===== src/rtl/wb_stage_ext.sv =====
// Writeback stage: MEM/WB pipeline register, load alignment/extension,
// misaligned-load detection and four-way writeback select.
module wb_stage_ext #(
   parameter int DATA_W           = 32,
   parameter int REG_ADDR_W       = 5,
   parameter int ZERO_REG_PROTECT = 1
) (
   input  logic                  clk,
   input  logic                  reset_n,
   input  logic                  stall_i,
   input  logic                  flush_i,
   input  logic                  valid_i,
   input  logic                  reg_write_i,
   input  logic [1:0]            wb_sel_i,
   input  logic [2:0]            load_type_i,
   input  logic [REG_ADDR_W-1:0] dest_i,
   input  logic [DATA_W-1:0]     alu_i,
   input  logic [DATA_W-1:0]     mem_i,
   input  logic [DATA_W-1:0]     link_i,
   input  logic [DATA_W-1:0]     imm_i,
   output logic                  reg_we_o,
   output logic [REG_ADDR_W-1:0] reg_waddr_o,
   output logic [DATA_W-1:0]     reg_wdata_o,
   output logic                  misalign_o,
   output logic                  valid_o
);

   localparam int OFF_W = (DATA_W == 64) ? 3 : 2;

   typedef enum logic [1:0] {
      SEL_ALU  = 2'd0,
      SEL_MEM  = 2'd1,
      SEL_LINK = 2'd2,
      SEL_IMM  = 2'd3
   } wb_sel_t;

   typedef enum logic [2:0] {
      LD_B  = 3'b000,
      LD_H  = 3'b001,
      LD_W  = 3'b010,
      LD_BU = 3'b100,
      LD_HU = 3'b101
   } ld_t;

   logic                  valid_q;
   logic                  reg_write_q;
   logic [1:0]            wb_sel_q;
   logic [2:0]            load_type_q;
   logic [REG_ADDR_W-1:0] dest_q;
   logic [DATA_W-1:0]     alu_q;
   logic [DATA_W-1:0]     mem_q;
   logic [DATA_W-1:0]     link_q;
   logic [DATA_W-1:0]     imm_q;

   always_ff @(posedge clk) begin
      if (!reset_n) begin
         valid_q     <= 1'b0;
         reg_write_q <= 1'b0;
         wb_sel_q    <= '0;
         load_type_q <= '0;
         dest_q      <= '0;
         alu_q       <= '0;
         mem_q       <= '0;
         link_q      <= '0;
         imm_q       <= '0;
      end else if (flush_i) begin
         valid_q     <= 1'b0;
      end else if (!stall_i) begin
         valid_q     <= valid_i;
         reg_write_q <= reg_write_i;
         wb_sel_q    <= wb_sel_i;
         load_type_q <= load_type_i;
         dest_q      <= dest_i;
         alu_q       <= alu_i;
         mem_q       <= mem_i;
         link_q      <= link_i;
         imm_q       <= imm_i;
      end
   end

   logic [OFF_W-1:0]  off;
   logic [7:0]        byte_v;
   logic [15:0]       half_v;
   logic [31:0]       word_v;
   logic [DATA_W-1:0] load_data;
   logic              is_half;
   logic              is_word;
   logic              misaligned;
   logic              zero_block;

   assign off = alu_q[OFF_W-1:0];

   // Lanes are taken by shifting the whole word down, so offsets that run
   // past the top (only possible on misaligned loads) read zeros, never X.
   always_comb begin
      byte_v = 8'(mem_q >> {off, 3'b000});
      half_v = 16'(mem_q >> {off, 3'b000});
      if (DATA_W == 64) word_v = 32'(mem_q >> {off[OFF_W-1], 5'b00000});
      else              word_v = 32'(mem_q);
      is_half   = 1'b0;
      is_word   = 1'b0;
      load_data = '0;
      case (load_type_q)
         LD_B:  load_data = DATA_W'($signed(byte_v));
         LD_BU: load_data = DATA_W'(byte_v);
         LD_H: begin
            is_half   = 1'b1;
            load_data = DATA_W'($signed(half_v));
         end
         LD_HU: begin
            is_half   = 1'b1;
            load_data = DATA_W'(half_v);
         end
         default: begin
            is_word   = 1'b1;
            load_data = DATA_W'($signed(word_v));
         end
      endcase
   end

   always_comb begin
      misaligned  = (is_half & off[0]) | (is_word & (off[1:0] != 2'b00));
      misalign_o  = valid_q & reg_write_q & (wb_sel_q == SEL_MEM) & misaligned;
      zero_block  = (ZERO_REG_PROTECT != 0) && (dest_q == '0);
      reg_we_o    = valid_q & reg_write_q & ~misalign_o & ~zero_block;
      reg_waddr_o = dest_q;
      valid_o     = valid_q;
      case (wb_sel_q)
         SEL_ALU:  reg_wdata_o = alu_q;
         SEL_MEM:  reg_wdata_o = load_data;
         SEL_LINK: reg_wdata_o = link_q;
         default:  reg_wdata_o = imm_q;
      endcase
   end

endmodule


===== config.mk =====
export PLATFORM = asap7
export DESIGN_NAME = wb_stage_ext
export DESIGN_NICKNAME = d
export VERILOG_FILES = /design/src/rtl/wb_stage_ext.sv
export SDC_FILE = /design/constraint.sdc
export NUM_CORES = 1
export LEC_CHECK = 0
export ABC_CLOCK_PERIOD_IN_PS = 203
export BUFFER_PORTS_ARGS = -buffer_cell BUFx2_ASAP7_75t_R
export CAP_MARGIN = 5
export CORE_MARGIN = 2
export CORE_UTILIZATION = 55
export CORNER = BC
export DETAILED_ROUTE_END_ITERATION = 12
export MAX_ROUTING_LAYER = M5
export PLACE_DENSITY = 0.87
export SLEW_MARGIN = 15
export SYNTH_ARGS = -nofsm -noshare
export SYNTH_HDL_FRONTEND = slang
export SYNTH_SLANG_ARGS = --single-unit
export TNS_END_PERCENT = 100

===== constraint.sdc =====
# times in ps, capacitances in fF
create_clock -name clk -period 203 [get_ports clk]
set_clock_uncertainty 15 [all_clocks]
set_input_delay 10.15 -clock clk [delete_from_list [all_inputs] [get_ports clk]]
set_output_delay 10.15 -clock clk [all_outputs]
set_load 1 [all_outputs]

* Word level (Yosys, flattened, before mapping)
Index checks and enable logic that the tools add are counted.
Word-level totals: bits of input ports 144, word-level logic and storage cells 40, flip-flop bits (word level) 140, output and inout bits 40
Cells by class: bitwise logic cells 13, reductions and logical operators 8, shift-type cells 1, multiplexer cells 4, eq/ne operators 5
Operator list (count):
- $pmux 32 s4 | 1
- $pmux 32 s3 | 1
- $shr 32x5->16 | 1
- $and 1x1->1 | 7
- $eq 3x3->1 const B | 2
- $logic_not 5->1 | 1
- $not 1->1 | 5
- $reduce_or 2->1 | 2
- $reduce_or 4->1 | 1
- $eq 3x1->1 const B | 1
- $logic_not 3->1 | 1
- $eq 2x1->1 const B | 1
- $eq 2x2->1 const B | 1
- $logic_not 2->1 | 1
- $mux 1 | 2
- $reduce_and 2->1 | 1
- $reduce_bool 2->1 | 1
- $or 1x1->1 | 1

* Longest topological paths before layout
Gate-level depths: netlist of run 1.
depth in word-level cells 9, mapped depth 7, depth with buffers taken out 5

* Least setup slack after synthesis of run 1
No wires, ideal clock.
kind register to output, from register alu_q[1], to output port reg_wdata_o[16], data required time 177.8 ps, arrival 170.3 ps, path buffers 2, setup slack 7.6 ps, cell stages (with the launch flop) 8, cells stage by stage DFFHQNx1 -> BUFx6f -> AND2x2 -> AOI21x1 -> AO221x1 -> AND4x1 -> BUFx3 -> OR3x2
On the way: word-level cells in the longest chain between the ends 3
RTL lines:
- start: declaration | RTL line 50 | logic [DATA_W-1:0] alu_q;
- start signal: assignment | RTL line 74 | alu_q <= alu_i;
- $shr 32x5->16 | RTL line 97 | half_v = 16'(mem_q >> {off, 3'b000});
- $pmux 32 s4 | RTL line 103 | case (load_type_q)
- $pmux 32 s3 | RTL line 128 | case (wb_sel_q)
- end: declaration | RTL line 23 | output logic [DATA_W-1:0] reg_wdata_o,
No other way between the ends.

* Worst setup path in the final report of run 1
from register alu_q[1], to output port reg_wdata_o[24]
The elaborated chain is that of the path after synthesis.

==> results of run 1 <==
## worst min path at each step
stage | cells after the start | end | slack (ps)
floorplan | 2 | valid_o | -2
global placement | 3 | valid_o | 12
detailed placement | 3 | valid_o | 13
CTS | 2 | link_q[2] | -48
global route | 5 | alu_q[26] | -13
finish | 5 | alu_q[26] | -11
## synthesized netlist by cell type, types with 3 or more instances
library cell	instances
NAND2x1	155
OA211x2	148
DFFHQNx1	140
BUFx2	68
AO21x1	56
AND2x2	35
INVx1	34
OA21x2	21
OAI22x1	18
AOI21x1	15
OR3x1	12
OR3x2	10
AND3x1	8
AOI22x1	8
AO221x1	7
NOR2x1	7
AND4x1	3
## metrics by stage
stage	cells	utilization [%]	TNS (ps)	area [µm²]	hold WS, ps
floorplan	761	-	0	100.5	-1.643
global placement	1014	65.34	-23.62	116.2	12.45
detailed placement	1014	65.34	-64.74	116.2	12.72
CTS	1270	78.76	-2091	140.1	-47.84
global route	1528	89.63	-2405	159.4	-12.53
finish	1528	89.63	-2209	159.4	-11.11
## cell usage in the layout, fill, tap and decap left out, types with 3 or more instances in the layout
cell / n
BUFx2: 625
NAND2x1: 151
OA211x2: 148
DFFHQNx1: 139
BUFx3: 59
AO21x1: 53
INVx1: 33
AND2x2: 32
OA21x2: 21
BUFx6f: 21
OAI22x1: 18
BUFx10: 17
AOI21x1: 15
OR3x1: 12
OR3x2: 10
AND3x1: 8
AOI22x1: 8
AO221x1: 7
NOR2x1: 7
INVx5: 5
INVx3: 4
NAND2x2: 4
AND2x4: 3
AO21x2: 3
BUFx12: 3
BUFx24: 3
## cell type report
| type | count | area [µm²] | area share (%) |
|---|---|---|---|
| clock buffer | 24 | 5.453 | 3.420 |
| tap | 98 | 2.858 | 1.792 |
| clock inverter | 8 | 0.7436 | 0.4663 |
| timing repair buffer | 709 | 54.66 | 34.28 |
| inverter | 35 | 1.618 | 1.015 |
| sequential | 140 | 40.84 | 25.61 |
| multi-input combinational | 514 | 53.28 | 33.41 |
## cell families (layout without fill, tap and decap cells)
| group | Yosys count | in the layout | synth area share (%) |
|---|---|---|---|
| AND/OR/NAND/NOR | 238 | 238 | 21.09 |
| buffers and inverters | 107 | 776 | 7.092 |
| flip-flops | 140 | 140 | 40.61 |
| AO/OA/AOI/OAI | 276 | 276 | 31.21 |
## per-layer routing
layer,track usage [%],vias up
M1,-,4014
M2,22.86,5862
M3,23.34,1246
M4,3.419,228
M5,6.262,0
M6,-,0
M7,-,-
## worst register-to-register path, stage by stage (launching register included)
cell      delay [ps]
DFFHQNx1          39
BUFx6f            17
BUFx3             15
BUFx3             16
BUFx3             15
NAND2x1            6
OA211x2           27
BUFx2             15
## power by group
group | leakage [nW] | total, mW | switching, mW | internal, mW
clock | 5.88 | 1.28 | 0.484 | 0.792
sequential | 22.7 | 1.20 | 0.0704 | 1.12
combinational | 76.6 | 0.883 | 0.367 | 0.516
## state kept, by name, summed over array words and instances (netlist names), 2 cells and up
name and count:
reg_waddr_o 5, wb_sel_q 2, alu_q 32, imm_q 32
link_q 32, load_type_q 3, mem_q 32
## timing repair
item | CTS | global route
setup endpoints to repair | 34 | 34
hold buffers | 214 | 256
pin swaps | 14 | 11
resized for setup | 48 | 11
setup buffers | 8 | 1
hold endpoints to repair | 140 | 140
cloned | 2 | 2
==> results.md, run 1 <==
- Area leader, netlist: DFFHQNx1
- CTS root buffer: BUFx4
- Seq/Total Area, Yosys: between 40% and 50%
- Row cnt: between 40 and 50
- Final wirelength: slightly above 4000 µm
- Max Used Layer: M5
- RR Startpoint: alu_q[1]
- Period utilization: 136.7%
- Run status: finished, violations left
- Total gr overflow: 0
- Ant. Diodes: 0
- Leakage: around 110 nW
- Vias in the first global route: between 8000 and 9000
- Max-cap violation count: 0
- Residual DRC: 0
- R2R depth: 7
- Arrival time worst endpoint: 252 ps
- Clock slew at the register clock pins of the worst setup and hold paths: roughly 14 ps
- Final Worst Setup Slack: -74.43 ps
- Final Hold Fails: approximately 120
- Post-DR wirelength/cell: 2.632 µm
- CP Max Fanout: 6
- Total power: approximately 3.4 mW
- Critical path's top delay family: simple AND/OR/NAND/NOR gates
- Max Slew Vio Count: 0
- Clk Latency, worst-skew pair: roughly 60 ps
- I/O pins: 184
- Tmin final: 277.4 ps
- 1st-iter DRT viols: ~360
- Slowest CP cell: DFFHQNx1
- Synthesis-stage register bit count: 140
- WS Path Type: flop to primary output
- Initial Util: a little under three fifths
- Maximum clock path buffer count: 2
- Failing checks: hold timing, setup timing
- Total GRT Usage: between 10% and 20%
- Pre-CTS WS: -5.503 ps
- Worst EP required: around 180 ps
- Syn Inst Count: 761
- Fill count: between 400 and 500
- Dpl hpwl: ~2000 µm
- CP cell instances: BUFx6f, AND2x4, AOI21x1, AO221x1, AND4x2, BUFx3, OR3x2, BUFx3
- GPL Wtd Cong: 0.6381
- Antenna Violating Nets Remaining: 0
- WP depth: 8
- WP buf/inv: 3
- Die Ht: approximately 18 µm
- CP startpoint kind: flop
- CP Capture Type: primary output
- Largest net degree at the start of global routing: 55
- Maximum ir drop on the vdd rail: between 8000 and 9000 µV
- Largest cells by area after synthesis: DFFHQNx1 (41%), OA211x2 (17%), NAND2x1 (13%)
- Slew @ Worst Pin: about 80 ps
- WL M3: 2073 µm
- End of the worst register-to-register path: alu_q[1]
- Synth warn: 1
- Synth top area share: 40.61%
- Worst hold slack: -11.11 ps
- Most frequent CP cell: BUFx3
- Drt first pass iters: 4
- Critical Path Sink: reg_wdata_o[24]
- Unique masters post-synth: 30
- Min-delay src: alu_i[26]
- Port bufs: 183
- RSZ-0062 raised after global routing: yes
- Async SR Flop Fraction: 0%
- Clock tree from TritonCTS: built
- Synthesized area: a little over 100 µm²
- H-tree levels: 4
- Pwr/cell area: between 20000 and 25000 nW/µm²
- Setup violations, final: 34
- FF-to-FF setup slack: approximately 35 ps
- Slew HR: around three quarters
- Clock sink count: 140
- Critical path origin: alu_q[1]
- Synth Flop Type: DFFHQNx1
- Via Count: 11350
- Die width: around 18 µm
- Mapped Nets: between 900 and 1000
- TritonCTS buffer count: 17
- Layout area overhead: 58.61%
- Die area: 306.9 µm²
- First-pass GRT wire length: ~4400 µm
- Biggest cell delay along the critical path: 38 ps
- HP Class: primary input to flop
- Net count, final: between 1500 and 2000
- M2 WL: about 1200 µm
- FMAX: 3.605 GHz
- DR WL M4: ~480 µm
- Core area: 177.9 µm²
- Vias per inst: about 7.4
- Fraction of layout cells with a size suffix above 1: slightly below 70%
- Avg Synthesized Cell Area: ~0.13 µm²
Power figures use the tool's default switching activity.
==> inputs of run 2 (changes only) <==
--- a/config.mk
+++ b/config.mk
@@ -11,9 +11,11 @@
 export CORE_MARGIN = 2
 export CORE_UTILIZATION = 55
 export CORNER = BC
+export CTS_CLUSTER_DIAMETER = 20
 export DETAILED_ROUTE_END_ITERATION = 12
 export MAX_ROUTING_LAYER = M5
 export PLACE_DENSITY = 0.87
+export REMOVE_ABC_BUFFERS = 1
 export SLEW_MARGIN = 15
 export SYNTH_ARGS = -nofsm -noshare
 export SYNTH_HDL_FRONTEND = slang
==> constraint.sdc (replaced) <==
# times in ps, capacitances in fF
create_clock -name clk -period 203 [get_ports clk]
set_clock_uncertainty 15 [all_clocks]
set_input_delay 10.15 -clock clk [delete_from_list [all_inputs] [get_ports clk]]
set_output_delay 10.15 -clock clk [all_outputs]
set_load 5 [all_outputs]
==> run 2 against run 1 <==
Net effect:
- register-to-register slack about the same
- first-iteration DRC count down 22%
- largest power group unchanged
- total power grew 0.58%
- utilization grew 0.70 points
- the flow still finishes with violations (hold timing, setup timing)
==> results.md, run 2 (synthesized netlist as in run 1, its figures left out) <==
- Most common cell after layout, fill and taps aside: BUFx2
- Slew HR: 77.04% (+2.4 points)
- Initial Util: 56.51% (unchanged)
- HP Class: primary input to flop
- Layout Cells excl Fill: 1538 (+0.65%)
- WS Path Type: flop to primary output
- Run status: finished, violations left
- Clk Latency, worst-skew pair: 62 ps (about the same)
- RSZ-0062 raised after global routing: yes
- Ant. Diodes: 0 (unchanged)
- Max-cap violation count: 0 (unchanged)
- R2R depth: 5 (-2)
- First-pass GRT wire length: 4520 µm (+1.6%)
- Total power: 3.373 mW (+0.58%)
- WL M3: 2006 µm (-3.2%)
- H-tree levels: 4 (unchanged)
- Vias per inst: 7.191 (-3.2%)
- CP startpoint kind: flop
- Fill count: 587 (+20%)
- Port bufs: 183 (unchanged)
- Via Count: 11060 (-2.6%)
- Pwr/cell area: 20990 nW/µm² (-0.19%)
- Layout area overhead: 59.84%
- Multi-input logic area: 53.04 µm² (-0.44%)
- Largest net degree at the start of global routing: 51 (-7.3%)
- DR WL M4: 496 µm (+3.8%)
- Placed cells: 1026 (+1.2%)
- Max Slew Vio Count: 0 (unchanged)
- TritonCTS buffer count: 17 (unchanged)
- Clock sink count: 140 (unchanged)
- Final Worst Setup Slack: -82.59 ps (-8.164 ps)
- Worst EP required: 178 ps (about the same)
- 1st-iter DRT viols: 280 (-22%)
- Clock slew at the register clock pins of the worst setup and hold paths: 13 ps (about the same)
- Dpl hpwl: 1914 µm (-4.3%)
- Fraction of layout cells with a size suffix above 1: 67.99% (about the same)
- WHS Endpoint: link_q[10]
- Residual DRC: 0 (unchanged)
- End of the worst register-to-register path: load_type_q[1]
- Maximum ir drop on the vdd rail: 9509 µV (+17%)
- Total GRT Usage: 15.01% (+0.11 points)
- Reg area: 40.85 µm² (about the same)
- Total gr overflow: 0 (unchanged)
- Tmin final: 285.6 ps (+8.164 ps)
- Period utilization: 140.7% (+4.0 points)
- Arrival time worst endpoint: 260 ps (+8 ps)
- CTS root buffer: BUFx4
- Die width: 17.52 µm (unchanged)
- Die area: 306.9 µm² (unchanged)
- Clock tree from TritonCTS: built
- Final wirelength: 3916 µm (-2.6%)
- Most frequent cells in the layout: BUFx2 (622), NAND2x1 (152), OA211x2 (148)
- Row cnt: 49 (unchanged)
- Final Hold Fails: 116 (-0.85%)
- Failing checks: hold timing, setup timing
- RR Startpoint: load_type_q[1]
- Die Ht: 17.52 µm (unchanged)
- FF-to-FF setup slack: 35 ps (about the same)
- Worst hold slack: -10.69 ps (+0.4247 ps)
- Post-DR wirelength/cell: 2.546 µm (-3.3%)
- I/O pins: 184 (unchanged)
- Maximum clock path buffer count: 2 (unchanged)
- Vias in the first global route: 8808 (+2.1%)
- Min-delay src: link_i[10]
- Setup violations, final: 34 (unchanged)
- Antenna Violating Nets Remaining: 0 (unchanged)
- CP Capture Type: primary output
- Drt first pass iters: 4 (unchanged)
- CP Max Fanout: 8 (+2)
- Slew @ Worst Pin: 73.46 ps (-7.800 ps)
- Setup TNS: -2459 ps (-250.0 ps)
- FMAX: 3.501 GHz (-2.9%)
- M2 WL: 1172 µm (-0.26%)
- GPL Wtd Cong: 0.6556 (+2.7%)
- Core area: 177.9 µm² (unchanged)
- Leakage: 106.5 nW (+1.3%)
- Net count, final: 1571 (+0.64%)
- Hold path depth: 5 (unchanged)
## run 2: cell types whose count changed in the layout (fill, tap and decap cells not counted), sizes merged
| cell | change |
|---|---|
| BUF | +13 |
| INV | -3 |
## run 2: critical path, stage by stage, from the launching register on
cell and delay, ps:
DFFHQNx1 45, BUFx6f 19, NAND2x1 6, OA211x2 28, AO211x2 19, AND4x1 18, BUFx6f 17, OR3x2 27
BUFx6f 15
## run 2: final cells by class
cell class / count / share of cell area, %
Timing Repair Buffer: 719 / 35.08
Multi-Input combinational cell: 514 / 33.01
Sequential cell: 140 / 25.42
Clock buffer: 27 / 3.457
Tap cell: 98 / 1.778
Inverter: 35 / 0.9981
Clock inverter: 5 / 0.2541
## run 2: worst max-delay path by stage
| stage | start | end | slack, ps | depth (start not counted) |
|---|---|---|---|---|
| final | alu_q[1] | reg_wdata_o[19] | -83 | 8 |
| after global placement | alu_q[1] | reg_wdata_o[17] | -14 | 8 |
| after CTS | alu_q[1] | reg_wdata_o[23] | -76 | 8 |
| after floorplan | stall_i | alu_q[0] | -215 | 2 |
| after detailed placement | alu_q[1] | reg_wdata_o[18] | -16 | 8 |
| after global routing | alu_q[1] | reg_wdata_o[19] | -89 | 8 |
## run 2: power by group
| group | switching (mW) | internal [mW] |
|---|---|---|
| Combinational | 0.413 | 0.536 |
| Sequential | 0.0672 | 1.13 |
| Clock | 0.455 | 0.777 |
| Total | 0.936 | 2.44 |
## run 2: per-stage QoR
stage / area [µm²] / setup WS [ps] / utilization, %
after floorplan: 94.99 / -214.7 / -
after global placement: 117.5 / -14.27 / 66.03
after detailed placement: 117.5 / -15.73 / 66.03
after CTS: 141.5 / -75.94 / 79.57
after global routing: 160.7 / -89.12 / 90.33
final: 160.7 / -82.59 / 90.33
## run 2: per-layer routing
layer	part of all wire, %	track usage, %	up-vias
M1	-	-	4034
M3	51	23.20	1067
M2	30	23.59	5768
M5	6.2	3.849	0
M6	0	-	0
M4	13	5.622	190
M7	0	-	-
## run 2: timing repair
action	CTS	global route
gates resized for setup	77	4
setup buffers	4	5
endpoints found under the setup margin	34	34
hold endpoints to repair	140	140
gates cloned	2	0
hold buffers	214	258
pin swaps	30	14
==> inputs of run 3 (changes only) <==
--- a/config.mk
+++ b/config.mk
@@ -8,8 +8,10 @@
 export ABC_CLOCK_PERIOD_IN_PS = 203
 export BUFFER_PORTS_ARGS = -buffer_cell BUFx2_ASAP7_75t_R
 export CAP_MARGIN = 5
+export CELL_PAD_IN_SITES_DETAIL_PLACEMENT = 1
+export CELL_PAD_IN_SITES_GLOBAL_PLACEMENT = 1
 export CORE_MARGIN = 2
-export CORE_UTILIZATION = 55
+export CORE_UTILIZATION = 43
 export CORNER = BC
 export CTS_CLUSTER_DIAMETER = 20
 export DETAILED_ROUTE_END_ITERATION = 12
==> run 3 against run 2 <==
Net effect:
- via count rose by 1.6%
- the flow still finishes with violations (hold timing, setup timing)
- sequential share of layout area fell by 0.43 points
- clock-buffer cell count did not move
- total power rose by 0.58%
- non-clock buffer count rose by 23
- die area rose by 21%
- fmax rose by 0.30%
- cell count rose by 2.4%
- largest cell class unchanged
- utilization fell by 19 points
- critical endpoint is now reg_wdata_o[18]
- first-iteration DRC count fell by 7.5%
==> results.md, run 3 (synthesized netlist as in run 1, its figures left out) <==
- Clock sink count: 140 (unchanged)
- Final Worst Setup Slack: -81.73 ps (+0.8582 ps)
- I/O pins: 184 (unchanged)
- Core area: 230.2 µm² (+29%)
- Combinational share of power: 28.7% (+0.6 points)
- FMAX: 3.512 GHz (+0.30%)
- CP cell instances: BUFx6f, AND2x4, AOI21x1, AO211x2, AND4x2, BUFx6f, OR3x2, BUFx6f
- Final wirelength: 4556 µm (+16%)
- Pwr/cell area: 20760 nW/µm² (-1.1%)
- Clock tree from TritonCTS: built
- Layout area overhead: 62.58%
- Arrival time worst endpoint: 260 ps (about the same)
- Clock share of power: 36.1% (-0.4 points)
- Die area: 372.1 µm² (+21%)
- Maximum ir drop on the vdd rail: 7407 µV (-22%)
- Residual DRC: 0 (unchanged)
- Total power: 3.393 mW (+0.58%)
- Worst hold slack: -11.73 ps (-1.040 ps)
- First-pass GRT wire length: 5109 µm (+13%)
- Maximum clock path buffer count: 2 (unchanged)
- Fraction of layout cells with a size suffix above 1: 68.83% (+0.85 points)
- Initial Util: 43.66% (-13 points)
- Fill count: 1977 (+240%)
- Port bufs: 183 (unchanged)
- H-tree levels: 4 (unchanged)
- CP Capture Type: primary output
- Sw Ratio: 28.52% (+0.78 points)
- WS Path Type: flop to primary output
- Net count, final: 1594 (+1.5%)
- Max Slew Vio Count: 0 (unchanged)
- Failing checks: hold timing, setup timing
- Most common cell after layout, fill and taps aside: BUFx2
- Most frequent cells in the layout: BUFx2 (635), NAND2x1 (152), OA211x2 (148)
- Ant. Diodes: 0 (unchanged)
- Largest net degree at the start of global routing: 64 (+25%)
- Slew HR: 63.90% (-13 points)
- Max-cap violation count: 0 (unchanged)
- Slew @ Worst Pin: 115.5 ps (+42.05 ps)
- Post-DR wirelength/cell: 2.893 µm (+14%)
- Run status: finished, violations left
- Total gr overflow: 0 (unchanged)
- Die Ht: 19.29 µm (+10%)
- Internal: 2.425 mW (-0.51%)
- Worst EP required: 178 ps (about the same)
- HP Class: primary input to flop
- Slowest CP cell: DFFHQNx1
- Tmin final: 284.7 ps (-0.8582 ps)
- Row cnt: 56 (+14%)
- Final Hold Fails: 100 (-14%)
- Dpl hpwl: 2139 µm (+12%)
- Drt first pass iters: 4 (unchanged)
- Period utilization: 140.3% (-0.42 points)
- CTS root buffer: BUFx4
- Setup violations, final: 34 (unchanged)
- Biggest cell delay along the critical path: 37 ps (-8 ps)
- RSZ-0062 raised after global routing: yes
- Total GRT Usage: 14.32% (-0.68 points)
- CP Max Fanout: 6 (-2)
- Die width: 19.29 µm (+10%)
- TritonCTS buffer count: 17 (unchanged)
- Switching pwr: 0.9677 mW (+3.4%)
- Leakage: 108.8 nW (+2.2%)
- Most frequent CP cell: BUFx6f
- Vias in the first global route: 9259 (+5.1%)
- Clock slew at the register clock pins of the worst setup and hold paths: 14 ps (about the same)
- CP startpoint kind: flop
- Via Count: 11230 (+1.6%)
- GPL Wtd Cong: 0.6005 (-8.4%)
- Antenna Violating Nets Remaining: 0 (unchanged)
- Clk Latency, worst-skew pair: 62 ps (about the same)
- Vias per inst: 7.133 (-0.80%)
- Sequential power share: 35.2% (about the same)
- 1st-iter DRT viols: 259 (-7.5%)
## run 3: layer usage
metal | global-route usage [%] | routed length [µm]
M7 | - | 0
M3 | 23.67 | 2509
M5 | 3.819 | 190
M4 | 4.094 | 415
M6 | - | 0
M2 | 21.74 | 1440
## run 3: cell type report
| type | instances | area, µm² | share of cell area (%) |
|---|---|---|---|
| multi-input cells | 514 | 53.29 | 32.60 |
| clock inverters | 5 | 0.4520 | 0.2765 |
| repair buffers | 742 | 58.55 | 35.83 |
| flip-flops and latches | 140 | 40.85 | 25.00 |
| clock buffers | 27 | 5.395 | 3.301 |
| inverters | 35 | 1.633 | 0.9991 |
| well taps | 112 | 3.266 | 1.998 |
## run 3: worst paths after layout
check | from | to | slack [ps] | depth (start not counted)
worst min-delay path | link_i[9] | link_q[9] | -12 | 5
worst max register to register | wb_sel_q[0] | wb_sel_q[0] | 25 | 6
worst min register to register | link_q[2] | link_q[2] | 55 | 3
worst max-delay path | alu_q[1] | reg_wdata_o[18] | -82 | 8
## run 3: timing repair
item / 4_1_cts / 5_1_grt
setup endpoints to repair: 34 / 34
pin swaps: 39 / 18
hold buffers: 220 / 263
setup buffers: 7 / 3
endpoints found under the hold margin: 140 / 140
gates resized for setup: 81 / 12
gates cloned: 1 / 2
## run 3: per-stage QoR
stage / instances / area, µm² / utilization [%] / setup slack [ps] / TNS, ps
2_1_floorplan: 689 / 94.99 / - / -214.7 / -35369
3_3_place_gp: 1048 / 118.6 / 51.52 / -9.838 / -171.5
3_5_place_dp: 1048 / 118.6 / 51.52 / -15.83 / -272.7
4_1_cts: 1308 / 143.5 / 62.32 / -79.89 / -2226
5_1_grt: 1575 / 163.4 / 70.99 / -87.61 / -2554
6_report: 1575 / 163.4 / 70.99 / -81.73 / -2342
## run 3: power groups by stage
stage          Sequential (mW)  Combinational [mW]  Clock [mW]
2_1_floorplan             1.22               0.502           0
3_3_place_gp              1.21               0.653           0
3_5_place_dp              1.21               0.660           0
4_1_cts                   1.19               0.804        1.20
5_1_grt                   1.20               0.999        1.25
6_report                  1.19               0.975        1.22
## run 3: critical path, delay by kind of cell, from the launching register on
kind                   cells  cell delay, ps
AOI/OAI and AO/OA          2              43
DFF                        1              37
and+or+nand+nor            3              63
buffers and inverters      3              49
